### config.mk
export PLATFORM = asap7
export DESIGN_NAME = ring_freq_meter
export DESIGN_NICKNAME = d
export VERILOG_FILES = /design/src/rtl/ring_freq_pkg.sv /design/src/rtl/ring_tap_sync.sv /design/src/rtl/ring_freq_meter.sv
export SDC_FILE = /design/constraint.sdc
export NUM_CORES = 1
export LEC_CHECK = 0
export BUFFER_PORTS_ARGS = -buffer_cell BUFx2_ASAP7_75t_R
export CAP_MARGIN = 20
export CORE_UTILIZATION = 45
export CORNER = TC
export DETAILED_ROUTE_END_ITERATION = 10
export GPL_ROUTABILITY_DRIVEN = 0
export HOLD_SLACK_MARGIN = 5.0
export PLACE_DENSITY = 0.65
export SKIP_CTS_REPAIR_TIMING = 1
export SLEW_MARGIN = 15
export SYNTH_ARGS = -nofsm -noshare
export SYNTH_HDL_FRONTEND = slang
export SYNTH_SLANG_ARGS = --single-unit
### constraint.sdc
# times in ps, capacitances in fF
create_clock -name clk -period 490 [get_ports clk]
set_clock_uncertainty 5 [all_clocks]
set_input_delay 24.5 -clock clk [delete_from_list [all_inputs] [get_ports clk]]
set_output_delay 24.5 -clock clk [all_outputs]
set_load 3 [all_outputs]
### src/rtl/ring_freq_pkg.sv
// Shared types and constants for the ring-oscillator frequency meter.
// Free-running window mode is selected with RING_FREQ_CONTINUOUS_EN.
package ring_freq_pkg;

    typedef enum logic [1:0] {
        IDLE,
        SETTLE,
        GATE,
        DONE
    } state_t;

    localparam logic [2:0] TAP_DIV2   = 3'd0;
    localparam logic [2:0] TAP_DIV4   = 3'd1;
    localparam logic [2:0] TAP_DIV8   = 3'd2;
    localparam logic [2:0] TAP_DIV16  = 3'd3;
    localparam logic [2:0] TAP_DIV32  = 3'd4;
    localparam logic [2:0] TAP_DIV64  = 3'd5;
    localparam logic [2:0] TAP_DIV128 = 3'd6;
    localparam logic [2:0] MAX_SEL    = TAP_DIV128;

    localparam int DEF_SYNC_STAGES = 2;

    function automatic logic [2:0] sel_clamp(input logic [2:0] s);
        return (s > MAX_SEL) ? MAX_SEL : s;
    endfunction

endpackage

### src/rtl/ring_tap_sync.sv
// Multi-flop synchroniser bringing one divided ring tap into clk.
// Async active-low reset clears the whole chain.
module ring_tap_sync #(
    parameter int STAGES = 2
) (
    input  logic clk,
    input  logic rst_n,
    input  logic d,
    output logic q
);

    logic [STAGES-1:0] chain;

    always_ff @(posedge clk or negedge rst_n) begin
        if (!rst_n) chain <= '0;
        else        chain <= {chain[STAGES-2:0], d};
    end

    assign q = chain[STAGES-1];

endmodule

### src/rtl/ring_freq_meter.sv
// Gated edge counter for a selected ring-divider tap.
// RING_FREQ_CONTINUOUS_EN: self-starting back-to-back windows.
module ring_freq_meter
    import ring_freq_pkg::*;
#(
    parameter int CNT_W       = 16,
    parameter int GATE_W      = 16,
    parameter int GATE_CYCLES = 1000,
    parameter int SYNC_STAGES = DEF_SYNC_STAGES
) (
    input  logic             clk,
    input  logic             rst_n,
    input  logic [6:0]       clk_div_i,
    input  logic [2:0]       sel_i,
    input  logic             start_i,
    output logic             busy_o,
    output logic             done_o,
    output logic [CNT_W-1:0] count_o,
    output logic             ovf_o
);

`ifdef RING_FREQ_CONTINUOUS_EN
    localparam bit CONT = 1'b1;
`else
    localparam bit CONT = 1'b0;
`endif

    state_t            state;
    state_t            next_state;
    logic [2:0]        sel_q;
    logic [2:0]        sel_new;
    logic [GATE_W-1:0] win_cnt;
    logic [CNT_W-1:0]  edge_cnt;
    logic              ovf_flag;
    logic              tap;
    logic              sync_out;
    logic              sync_prev;
    logic              edge_det;
    logic              go;
    logic              resel;
    logic              settle_end;
    logic              gate_end;
    logic              load_sel;
    logic              publish;
    logic              clr_cnt;

    assign sel_new    = sel_clamp(sel_i);
    assign go         = CONT | start_i;
    assign resel      = sel_new != sel_q;
    assign settle_end = win_cnt == GATE_W'(SYNC_STAGES);
    assign gate_end   = win_cnt == GATE_W'(GATE_CYCLES - 1);
    assign tap        = clk_div_i[sel_q];
    assign edge_det   = sync_out & ~sync_prev;

    ring_tap_sync #(
        .STAGES(SYNC_STAGES)
    ) u_sync (
        .clk  (clk),
        .rst_n(rst_n),
        .d    (tap),
        .q    (sync_out)
    );

    always_ff @(posedge clk or negedge rst_n) begin
        if (!rst_n) state <= IDLE;
        else        state <= next_state;
    end

    always_comb begin
        next_state = state;
        unique case (state)
            IDLE:   if (go) next_state = SETTLE;
            SETTLE: if (settle_end) next_state = GATE;
            GATE:   if (gate_end) next_state = DONE;
            DONE: begin
                if (!CONT)      next_state = IDLE;
                else if (resel) next_state = SETTLE;
                else            next_state = GATE;
            end
            default: next_state = IDLE;
        endcase
    end

    always_comb begin
        load_sel = 1'b0;
        publish  = 1'b0;
        clr_cnt  = 1'b0;
        unique case (1'b1)
            state == IDLE: load_sel = go;
            state == DONE: begin
                publish  = 1'b1;
                clr_cnt  = 1'b1;
                load_sel = CONT;
            end
            default: ;
        endcase
    end

    // One counter times both the synchroniser flush and the gate window.
    always_ff @(posedge clk or negedge rst_n) begin
        if (!rst_n) begin
            win_cnt <= '0;
        end else if (state == SETTLE) begin
            win_cnt <= settle_end ? '0 : win_cnt + 1'b1;
        end else if (state == GATE) begin
            win_cnt <= gate_end ? '0 : win_cnt + 1'b1;
        end else begin
            win_cnt <= '0;
        end
    end

    always_ff @(posedge clk or negedge rst_n) begin
        if (!rst_n) begin
            sel_q     <= '0;
            sync_prev <= 1'b0;
        end else begin
            sync_prev <= sync_out;
            if (load_sel) sel_q <= sel_new;
        end
    end

    // Saturate rather than wrap; the flag marks an edge that was lost.
    always_ff @(posedge clk or negedge rst_n) begin
        if (!rst_n) begin
            edge_cnt <= '0;
            ovf_flag <= 1'b0;
        end else if (clr_cnt) begin
            edge_cnt <= '0;
            ovf_flag <= 1'b0;
        end else if (state == GATE && edge_det) begin
            if (&edge_cnt) ovf_flag <= 1'b1;
            else           edge_cnt <= edge_cnt + 1'b1;
        end
    end

    always_ff @(posedge clk or negedge rst_n) begin
        if (!rst_n) begin
            busy_o  <= 1'b0;
            done_o  <= 1'b0;
            count_o <= '0;
            ovf_o   <= 1'b0;
        end else begin
            done_o <= publish;
            if (state == IDLE && go) busy_o <= 1'b1;
            else if (publish)        busy_o <= CONT;
            if (publish) begin
                count_o <= edge_cnt;
                ovf_o   <= ovf_flag;
            end
        end
    end

endmodule

After elaboration in Yosys (flattened, before gate mapping). Index checks and enable logic that the tools add are counted.

Muxes and demuxes: 21. Order comparisons: 2. Bitwise gates (word level): 2. Eq/ne operators: 9. $add $sub $neg: 2. Reductions and logical operators: 10.

Operator list (count): 2-to-1 mux 16 bit (7); adder 16 x 1 -> 16 bit (second input constant) (2); == test 16 x 10 -> 1 bit (second input constant) (1); == test 16 x 2 -> 1 bit (second input constant) (1); AND reduction 16 bit (1); 2-to-1 mux 1 bit (8); inequality test 2 bit (second input constant) (4); one-hot mux 2 bit (4 select lines) (1); 2-to-1 mux 2 bit (3); nonzero test 2 bit (3); == test 2 bit (second input constant) (2); less-than comparator 3 x 4 -> 1 bit (second input constant) (1); AND reduction 2 bit (2); binary-select mux 1 bit (select 3 bit) (1); > comparator 3 bit (second input constant) (1); 2-to-1 mux 3 bit (1); AND reduction 3 bit (1); == test 2 x 1 -> 1 bit (second input constant) (1); logical AND 1 bit (2); logical NOT 2 bit (1); AND 1 bit (1); NOT 1 bit (1).

Bits of input ports: 13. Word-level logic and storage cells: 57. Bits in registers: 60. Output and inout port bits: 19.

Logic depth before layout (Yosys ltp). Gate-level depths: netlist (run 1).

Word-level depth: 5. Mapped depth: 8. Depth with buffers taken out: 5.

By module. A second synthesis (run 1) with hierarchy kept.

Cells, all modules: 286. Area total of the unflattened synthesis: 43.142 um^2.

Modules (own cells, without submodules): ring_freq_meter (cells an instance 281, area each 42.195 um^2, instances 1, seq. area each 21.987 um^2); ring_tap_sync (cells an instance 5, area each 0.948 um^2, instances 1, seq. area each 0.758 um^2).

Worst setup path before layout (run 1). OpenSTA, ideal clock, no wires.

Kind: flip-flop to flip-flop. Start point: register edge_cnt[0]. End point: register edge_cnt[14]. Library setup time: 28.0 ps. Data required time: 457.0 ps. Arrival time: 311.2 ps. Cell stages (with the launch flop): 9. Path buffers: 3. Clock period less this slack: 344.2 ps. Path slack: 145.8 ps. Path through: DFFASRHQNx1 -> OR4x1 -> BUFx6f -> OR5x1 -> BUFx6f -> OA21x2 -> BUFx6f -> OR3x1 -> NAND3x1.

Longest elaborated chain between the ends: 4. Elaborated cells between the ends (all ways): 7. Those cells by class: add/sub: 1; eq/ne: 1; mux: 3; reduce/logical: 2.

Ends and longest elaborated chain: start: declaration (line ring_freq_meter.sv:33) `logic [CNT_W-1:0] edge_cnt;`; start signal: assignment (line ring_freq_meter.sv:132) `else edge_cnt <= edge_cnt + 1'b1;`; adder 16 x 1 -> 16 bit (line ring_freq_meter.sv:132); 2-to-1 mux 16 bit (line ring_freq_meter.sv:131) `if (&edge_cnt) ovf_flag <= 1'b1;`; 2-to-1 mux 16 bit (line ring_freq_meter.sv:130) `end else if (state == GATE && edge_det) begin`; 2-to-1 mux 16 bit (line ring_freq_meter.sv:127) `end else if (clr_cnt) begin`.

Parallel ways exist; a longest one is shown, timed or not. The select of a mux whose other input is x is not followed. A chain may end at the register's enable or synchronous reset.

Worst setup path in the final report (run 1).
Start point: register edge_cnt[0]. End point: register edge_cnt[1].

The elaborated chain is that of the path after synthesis.

==> results of run 1 <==
final timing paths:
path	slack [ps]	to	cells after the start
max reg2reg	89	edge_cnt[1]	5
min in group asynchronous	26	done_o	6
max	89	edge_cnt[1]	5
min	12	sel_q[0]	5
min reg2reg	41	u_sync.chain[1]	1
max in group asynchronous	400	win_cnt[3]	7
sequential cells by signal (all words and copies together), names as in the netlist:
register	count
count_o	16
edge_cnt	16
ovf_flag	1
ovf_o	1
win_cnt	16
sel_q	3
state	2
busy_o	1
done_o	1
sync_prev	1
u_sync.chain	2
Yosys cell counts:
library cell / number / area [sq um]
DFFASRHQNx1: 60 / 22.7
NAND2x1: 29 / 2.54
BUFx2: 9 / 0.656
NOR3x1: 1 / 0.160
OAI21x1: 7 / 0.816
AO22x1: 2 / 0.262
OR2x2: 10 / 0.875
NAND3x1: 2 / 0.321
XOR2x2: 3 / 0.481
AO21x1: 11 / 0.962
INVx1: 43 / 1.88
OAI22x1: 1 / 0.146
OR3x1: 12 / 1.05
TIEHIx1: 1 / 0.0437
OA21x2: 21 / 2.14
BUFx6f: 3 / 0.437
OA211x2: 7 / 0.816
BUFx3: 1 / 0.0875
XNOR2x2: 3 / 0.481
AOI21x1: 4 / 0.467
AO221x1: 5 / 0.729
AND5x1: 3 / 0.350
OR5x1: 4 / 0.467
AND3x1: 19 / 1.66
OR4x1: 7 / 0.714
AND2x2: 13 / 1.14
AND4x1: 4 / 0.408
NOR2x1: 11 / 0.962
layout make-up:
| class | instances | area [sq um] | area share, % |
|---|---|---|---|
| flip-flops and latches | 60 | 22.7 | 42.8 |
| multi-input cells | 179 | 17.9 | 33.8 |
| repair buffers | 50 | 4.10 | 7.71 |
| tie cells | 60 | 2.62 | 4.94 |
| well taps | 72 | 2.10 | 3.95 |
| inverters | 43 | 1.88 | 3.54 |
| clock buffers | 14 | 1.59 | 2.99 |
| clock inverters | 2 | 0.146 | 0.274 |
kinds of logic (layout without fill, tap and decap cells):
group | after synthesis | after routing
DFF | 60 | 60
xor gates and xnor gates | 6 | 6
AOI/OAI and AO/OA | 58 | 58
other | 1 | 60
and+or+nand+nor | 115 | 115
buffers and inverters | 56 | 109
power by group through the flow:
stage	Sequential, uW	Clock (uW)	Combinational (uW)
finish	191	109	208
global route	194	116	220
CTS	191	111	204
detailed placement	195	0	204
global placement	195	0	202
floorplan	192	0	166
placed cells by master, fill, tap and decap left out, types with 2 or more instances in the layout:
cell / n
DFFASRHQNx1: 60
TIEHIx1: 60
BUFx2: 56
INVx1: 43
NAND2x1: 29
OA21x2: 21
AND3x1: 19
AND2x2: 13
OR3x1: 12
NOR2x1: 11
AO21x1: 11
OR2x2: 10
OR4x1: 7
OAI21x1: 7
OA211x2: 7
AO221x1: 5
AND4x1: 4
AOI21x1: 4
OR5x1: 4
AND5x1: 3
XOR2x2: 3
XNOR2x2: 3
BUFx8: 3
NAND3x1: 2
AO22x1: 2
INVx3: 2
BUFx10: 2
BUFx12f: 2
routing by layer:
layer  up-vias  global-route usage (%)  wire length [microns]
M3         122                    13.0                    347
M5           0                    2.53                     23
M7           -                       0                      0
M1        1143                       -                      -
M4          28                    2.53                     56
M6           0                       0                      0
M2        1582                    13.7                    273
worst reg2reg max path, stage by stage (launching register included):
cell	delay (ps)
DFFASRHQNx1	86
OR4x1	70
OR5x1	85
OAI21x1	62
AND2x2	44
AO221x1	31
stage by stage:
stage	power, uW	utilization, %
2_1_floorplan	359	-
3_3_place_gp	397	52.0
3_5_place_dp	399	52.0
4_1_cts	507	53.8
5_1_grt	530	55.6
6_report	508	55.6
==> impl_metrics.yaml, run 1 <==
logic_synthesis:
  ys_ff_latch: 60
  avgSynthCellArea_sq_um: 0.148
  yosys.area_share.adder_pct: 0
  syn-cell-area_sq_um: 43.8
  synth-warning-count: 1
  synth_xor_area_share_pct: 2.20
  synth_cell_type_count: 28
  ys_seq_area_share_pct: 51.9
  syn_inst: 296
  synth-compound-area-share_pct: 14.5
  synth_comb_area_leader: "simple AND/OR/NAND/NOR gates"
  yosys.area_share.simple_pct: 24.3
cells_and_area:
  finalNonFillerCells: 480
  area_growth_pct: 21.3
  final_nets: 416
  diodes: 0
  final_area_sq_um: 53.1
  fillers: 546
  drive_gt1_share_pct: 30.1
power:
  pwr-share-clk_pct: 21.5
  seq_power_share_pct: 37.6
  comb_power_share_pct: 40.9
  p_leak_uw: 0.0355
  switching_share_pct: 36.0
  power.net_switching_uw: 183
  p_int_uw: 325
  vdd_drop_max_mv: 2.95
  power_density_nw_per_um2: 9560
critical_path:
  startpoint: "edge_cnt[0]"
  max_stage_delay_ps: 86
  crit_chain: "OR4x1 -> OR5x1 -> OAI21x1 -> AND2x2 -> AO221x1"
  timing.critical_path.buf_inv: 0
  crit_type: "reg -> reg"
  worstSetupStartpointType: "flop"
  required_ps: 528
  crit_family: "simple AND/OR/NAND/NOR gates"
  slowest_stage: "DFFASRHQNx1"
  crit_arrival_ps: 439
  rr_startpoint: "edge_cnt[0]"
  cp_max_fo: 11
  cp-end-kind: "flop"
timing:
  finalSetupTns_ps: 0
  final_hold_viol_count: 0
  final.period_utilization_pct: 81.8
  final-setup-viol-count: 0
  maxSlewHeadroom_pct: 66.3
  rsz0062_at_grt: "no"
  layout_setup_ws_ps: 89.0
  worst_slew_pin_slew_ps: 108
  whs_ps: 11.6
  min_period_ps: 401
  fmax_mhz: 2490
  drv_slew: 0
floorplan:
  dieArea_sq_um: 141
  die_x_microns: 11.9
  dieHeight_microns: 11.9
  start_util_pct: 45.8
  io_pins: 32
  coreArea_sq_um: 95.5
  std_cell_rows: 36
place:
  dp.cells: 446
  port_buffers: 31
  dpl_cell_area_sq_um: 49.7
  dp_slack_ps: 99.1
  dp_hpwl_microns: 483
drt:
  wl_per_cell_microns: 1.46
  routed_via_density: 5.99
  drt_iter0_markers: 88
  first_pass_iters: 4
  drtAntennaViolNets: 0
  drt_wl_total_microns: 701
  vias: 2875
  drc: 0
grt:
  grt_max_degree: 61
  gr-usage-all-layers_pct: 6.46
  grt-ovfl-total: 0
  grt_pass1_wl_microns: 1160
  grt_pass1_vias: 2681
clocking:
  clockBufferDepth: 2
  cts_tree: "built"
  htreeDepth: 3
  clkSinkCount: 60
  clkTransAtPathRegs_ps: 31
  insertion_delay_ps: 62
  numCtsBuffers: 9
  cts_root_buf: "BUFx2"
run:
  max_cap_violations: 0
min_path:
  hold_class: "in -> reg"
  worstHoldStart: "sel_i[1]"
outcome:
  status: "finished, final reports clean"
Note: power is estimated with default switching activity, not from simulation.
==> run 2, diff against run 1 <==
Clock period 490 ps to 410 ps, I/O delays scaled along.
==> run 2 against run 1 <==
Effect of this change:
- critical path depth unchanged
- power grew 19%
- sequential cell count stayed put
- highest routed layer unchanged
- global-route usage is essentially flat
- clock-buffer cell count is the same
==> impl_metrics.yaml, run 2 (synthesized netlist as in run 1, its figures left out) <==
cells_and_area:
  reg.largest.list: "count_o: 16 flops, edge_cnt: 16 flops, win_cnt: 16 flops"
  final_nets: 418
  finalNonFillerCells: 482
  fillers: 486
  diodes: 0
  multiInputGateArea_sq_um: 17.9
  final_cell_mix: "DFFASRHQNx1, TIEHIx1, BUFx2"
  final_core_util_pct: 55.8
  drive_gt1_share_pct: 30.5
  final_area_sq_um: 53.3
  area_growth_pct: 21.6
  ff_latch_area_sq_um: 22.7
clocking:
  cts_root_buf: "BUFx2"
  clkTransAtPathRegs_ps: 34
  htreeDepth: 3
  numCtsBuffers: 9
  clkSinkCount: 60
  clockBufferDepth: 2
  cts_tree: "built"
  insertion_delay_ps: 63
timing:
  worst_slew_pin_slew_ps: 122
  maxSlewHeadroom_pct: 61.8
  rsz0062_at_grt: "no"
  finalSetupTns_ps: 0
  final-setup-viol-count: 0
  drv_slew: 0
  fmax_mhz: 2690
  final_hold_viol_count: 0
  min_period_ps: 372
  final.period_utilization_pct: 90.6
grt:
  grt_max_degree: 61
  grt-ovfl-total: 0
  gr-usage-all-layers_pct: 6.42
  grt_pass1_wl_microns: 1160
  grt_pass1_vias: 2633
drt:
  routed-wl-m4_microns: 61
  wl_m3_microns: 380
  drtAntennaViolNets: 0
  drt_iter0_markers: 86
  wl_m2_microns: 259
  first_pass_iters: 3
  wl_per_cell_microns: 1.49
  routed_via_density: 6.07
  drc: 0
  vias: 2924
  drt_wl_total_microns: 719
floorplan:
  io_pins: 32
  dieArea_sq_um: 141
  die_x_microns: 11.9
  dieHeight_microns: 11.9
  start_util_pct: 45.8
  std_cell_rows: 36
  coreArea_sq_um: 95.5
power:
  power_uw: 606
  p_leak_uw: 0.0358
  power_density_nw_per_um2: 11400
  vdd_drop_max_mv: 3.85
critical_path:
  required_ps: 448
  crit_arrival_ps: 410
  crit_type: "reg -> reg"
  r2r_slack_ps: 38
  worstSetupStartpointType: "flop"
  cp-end-kind: "flop"
  cp_max_fo: 11
min_path:
  hold_class: "in -> reg"
place:
  dp.cells: 448
  dp_hpwl_microns: 482
  port_buffers: 31
  dpl_cell_area_sq_um: 49.8
outcome:
  status: "finished, final reports clean"
run:
  max_cap_violations: 0
[run 2: changes by cell type in the layout (fill, tap and decap cells not counted), sizes merged]
cell	delta
BUF	+2
[run 2: per-stage QoR]
step	hold slack, ps	worst slack [ps]
after floorplan	-5.66	65.8
after global placement	43.0	53.2
after detailed placement	43.4	46.1
after CTS	-28.6	38.3
after global routing	6.03	27.2
final	8.88	38.5
[run 2: layout make-up]
cell class / instances / area share (%)
clock inverter: 2 / 0.301
inverter: 43 / 3.53
multi-input combinational: 179 / 33.7
tap: 72 / 3.94
tie: 60 / 4.93
clock buffer: 14 / 2.79
sequential: 60 / 42.7
timing repair buffer: 52 / 8.13
[run 2: report_power, final]
part / switching (uW) / internal [uW] / total (uW)
Sequential: 28.0 / 200 / 228
Combinational: 129 / 122 / 252
Clock: 64.0 / 62.9 / 127
[run 2: worst paths after layout]
path,from,cells past startpoint,endpoint
max in group asynchronous,rst_n,6,sel_q[2]
worst min-delay path,sel_i[1],5,sel_q[0]
worst max-delay path,edge_cnt[0],5,edge_cnt[4]
worst max register to register,edge_cnt[0],5,edge_cnt[4]
worst min register to register,u_sync.chain[1],1,sync_prev
min in group asynchronous,rst_n,5,done_o
[run 2: critical path: stages (launching register included)]
cell         delay [ps]
DFFASRHQNx1          87
OR4x1                48
OR5x1                78
OAI21x1              61
AND2x2               42
AO221x1              30
[run 2: routing by layer]
metal  GRT usage [%]  vias up  part of all wire [%]
M7                 0        -                     0
M3              13.2      133                    53
M4              2.94       20                   8.5
M2              13.7     1624                    36
M1                 -     1147                     -
M6                 0        0                     0
M5              1.69        0                   2.4
==> run 3, diff against run 2 <==
--- a/config.mk
+++ b/config.mk
@@ -9,3 +9,4 @@
 export CAP_MARGIN = 20
-export CORE_UTILIZATION = 45
+export CORE_MARGIN = 1
+export CORE_UTILIZATION = 30
 export CORNER = TC
@@ -14,3 +15,2 @@
 export HOLD_SLACK_MARGIN = 5.0
-export PLACE_DENSITY = 0.65
 export SKIP_CTS_REPAIR_TIMING = 1
--- a/constraint.sdc
+++ b/constraint.sdc
@@ -5,2 +5,2 @@
 set_output_delay 20.5 -clock clk [all_outputs]
-set_load 3 [all_outputs]
+set_load 0.5 [all_outputs]
==> run 3 against run 2 <==
Effect of this change:
- utilization is 18 points lower
- critical path depth stayed put
- clock-buffer cell count is 1 higher
- die area is 41% higher
- power is 0.37% lower
- final cell count is 2.5% higher
- setup slack better by 4.4 ps
- combinational power is 13% lower
- critical path type unchanged
- largest cell class unchanged
- largest power group is now sequential cells
==> impl_metrics.yaml, run 3 (synthesized netlist as in run 1, its figures left out) <==
outcome:
  status: "finished, final reports clean"
grt:
  grt_pass1_wl_microns: 1190
  grt-ovfl-total: 0
  grt_pass1_vias: 2653
  grt_max_degree: 40
  gr-usage-all-layers_pct: 4.75
clocking:
  clkSinkCount: 60
  clockBufferDepth: 2
  htreeDepth: 3
  cts_tree: "built"
  cts_root_buf: "BUFx4"
  numCtsBuffers: 9
  insertion_delay_ps: 62
  clkTransAtPathRegs_ps: 20
place:
  dp_hpwl_microns: 508
  port_buffers: 31
floorplan:
  start_util_pct: 30.6
  die_x_microns: 14.1
  std_cell_rows: 44
  dieArea_sq_um: 198
  io_pins: 32
  coreArea_sq_um: 143
  dieHeight_microns: 14.1
timing:
  maxSlewHeadroom_pct: 54.9
  drv_slew: 0
  final_hold_viol_count: 0
  min_period_ps: 367
  final.period_utilization_pct: 89.5
  worst_slew_pin_slew_ps: 144
  final-setup-viol-count: 0
  fmax_mhz: 2720
  whs_ps: 7.36
  finalSetupTns_ps: 0
  rsz0062_at_grt: "no"
drt:
  drc: 0
  drtAntennaViolNets: 0
  wl_per_cell_microns: 1.48
  vias: 2833
  drt_iter0_markers: 59
  routed_via_density: 5.73
  first_pass_iters: 3
  drt_wl_total_microns: 730
critical_path:
  worstSetupStartpointType: "flop"
  required_ps: 452
  cp_max_fo: 11
  slowest_stage: "DFFASRHQNx1"
  crit_type: "reg -> reg"
  max_stage_delay_ps: 82
  timing.critical_path.buf_inv: 0
  startpoint: "edge_cnt[0]"
  crit_chain: "OR4x1 -> OR5x1 -> OAI21x1 -> AND2x2 -> AO221x1"
  rr_startpoint: "edge_cnt[0]"
  crit_arrival_ps: 409
  crit_family: "simple AND/OR/NAND/NOR gates"
  cp-end-kind: "flop"
cells_and_area:
  area_growth_pct: 22.1
  drive_gt1_share_pct: 29.8
  final_nets: 414
  fillers: 702
  reg.largest.list: "count_o: 16 flops, edge_cnt: 16 flops, win_cnt: 16 flops"
  diodes: 0
  ff_latch_area_sq_um: 22.7
  multiInputGateArea_sq_um: 17.9
  final_core_util_pct: 37.4
  final_cell_mix: "DFFASRHQNx1, TIEHIx1, BUFx2"
power:
  p_leak_uw: 0.0355
  vdd_drop_max_mv: 2.36
  power_density_nw_per_um2: 11300
min_path:
  hold_class: "in -> async"
run:
  max_cap_violations: 0
## run 3: cell types whose count changed in the layout (fill, tap and decap cells not counted)
cell     change
BUFx2       -13
BUFx4        +9
BUFx16f      -2
BUFx10       +1
BUFx3        +1
BUFx8        +1
INVx3        -1
## run 3: through the flow
| step | setup slack [ps] | total power, uW | cells | area [sq um] |
|---|---|---|---|---|
| after global placement | 51.8 | 447 | 465 | 50.4 |
| final | 42.9 | 604 | 494 | 53.5 |
| after detailed placement | 44.7 | 449 | 465 | 50.4 |
| after floorplan | 65.8 | 401 | 355 | 46.4 |
| after global routing | 33.4 | 632 | 494 | 53.5 |
| after CTS | 45.0 | 607 | 481 | 52.5 |
## run 3: final timing paths
kind | endpoint | slack [ps] | cells after the start
setup / recovery | edge_cnt[1] | 43 | 5
hold / removal | edge_cnt[7] | 7 | 3
setup reg to reg | edge_cnt[1] | 43 | 5
hold reg to reg | u_sync.chain[1] | 43 | 1
max in group asynchronous | count_o[5] | 302 | 4
min in group clk | sel_q[1] | 9 | 4
## run 3: worst register-to-register path: stages (launching register included)
cell and delay [ps]:
DFFASRHQNx1 82, OR4x1 50, OR5x1 79, OAI21x1 63, AND2x2 43, AO221x1 30
## run 3: per-layer routing
metal / GRT usage, % / routed length (microns) / part of all wire, %
M3: 9.14 / 360 / 49
M5: 1.67 / 19 / 2.6
M4: 2.39 / 52 / 7.1
M7: 0 / 0 / 0
M6: 0 / 0 / 0
M2: 10.1 / 298 / 41
## run 3: cell type report
cell class                      instances  share of cell area [%]
Tie cell                               60                    4.91
Inverter                               43                    3.52
Sequential cell                        60                    42.5
Tap cell                               88                    4.80
Timing Repair Buffer                   48                    6.65
Clock inverter                          1                   0.164
Clock buffer                           15                    3.85
Multi-Input combinational cell        179                    33.6
## run 3: power breakdown
part	leakage, uW	internal, uW	switching (uW)	total, uW
combinational	0.0233	116	102	218
sequential	0.00940	201	28.2	229
clock	0.00281	95.1	62.5	158
total	0.0355	412	192	604
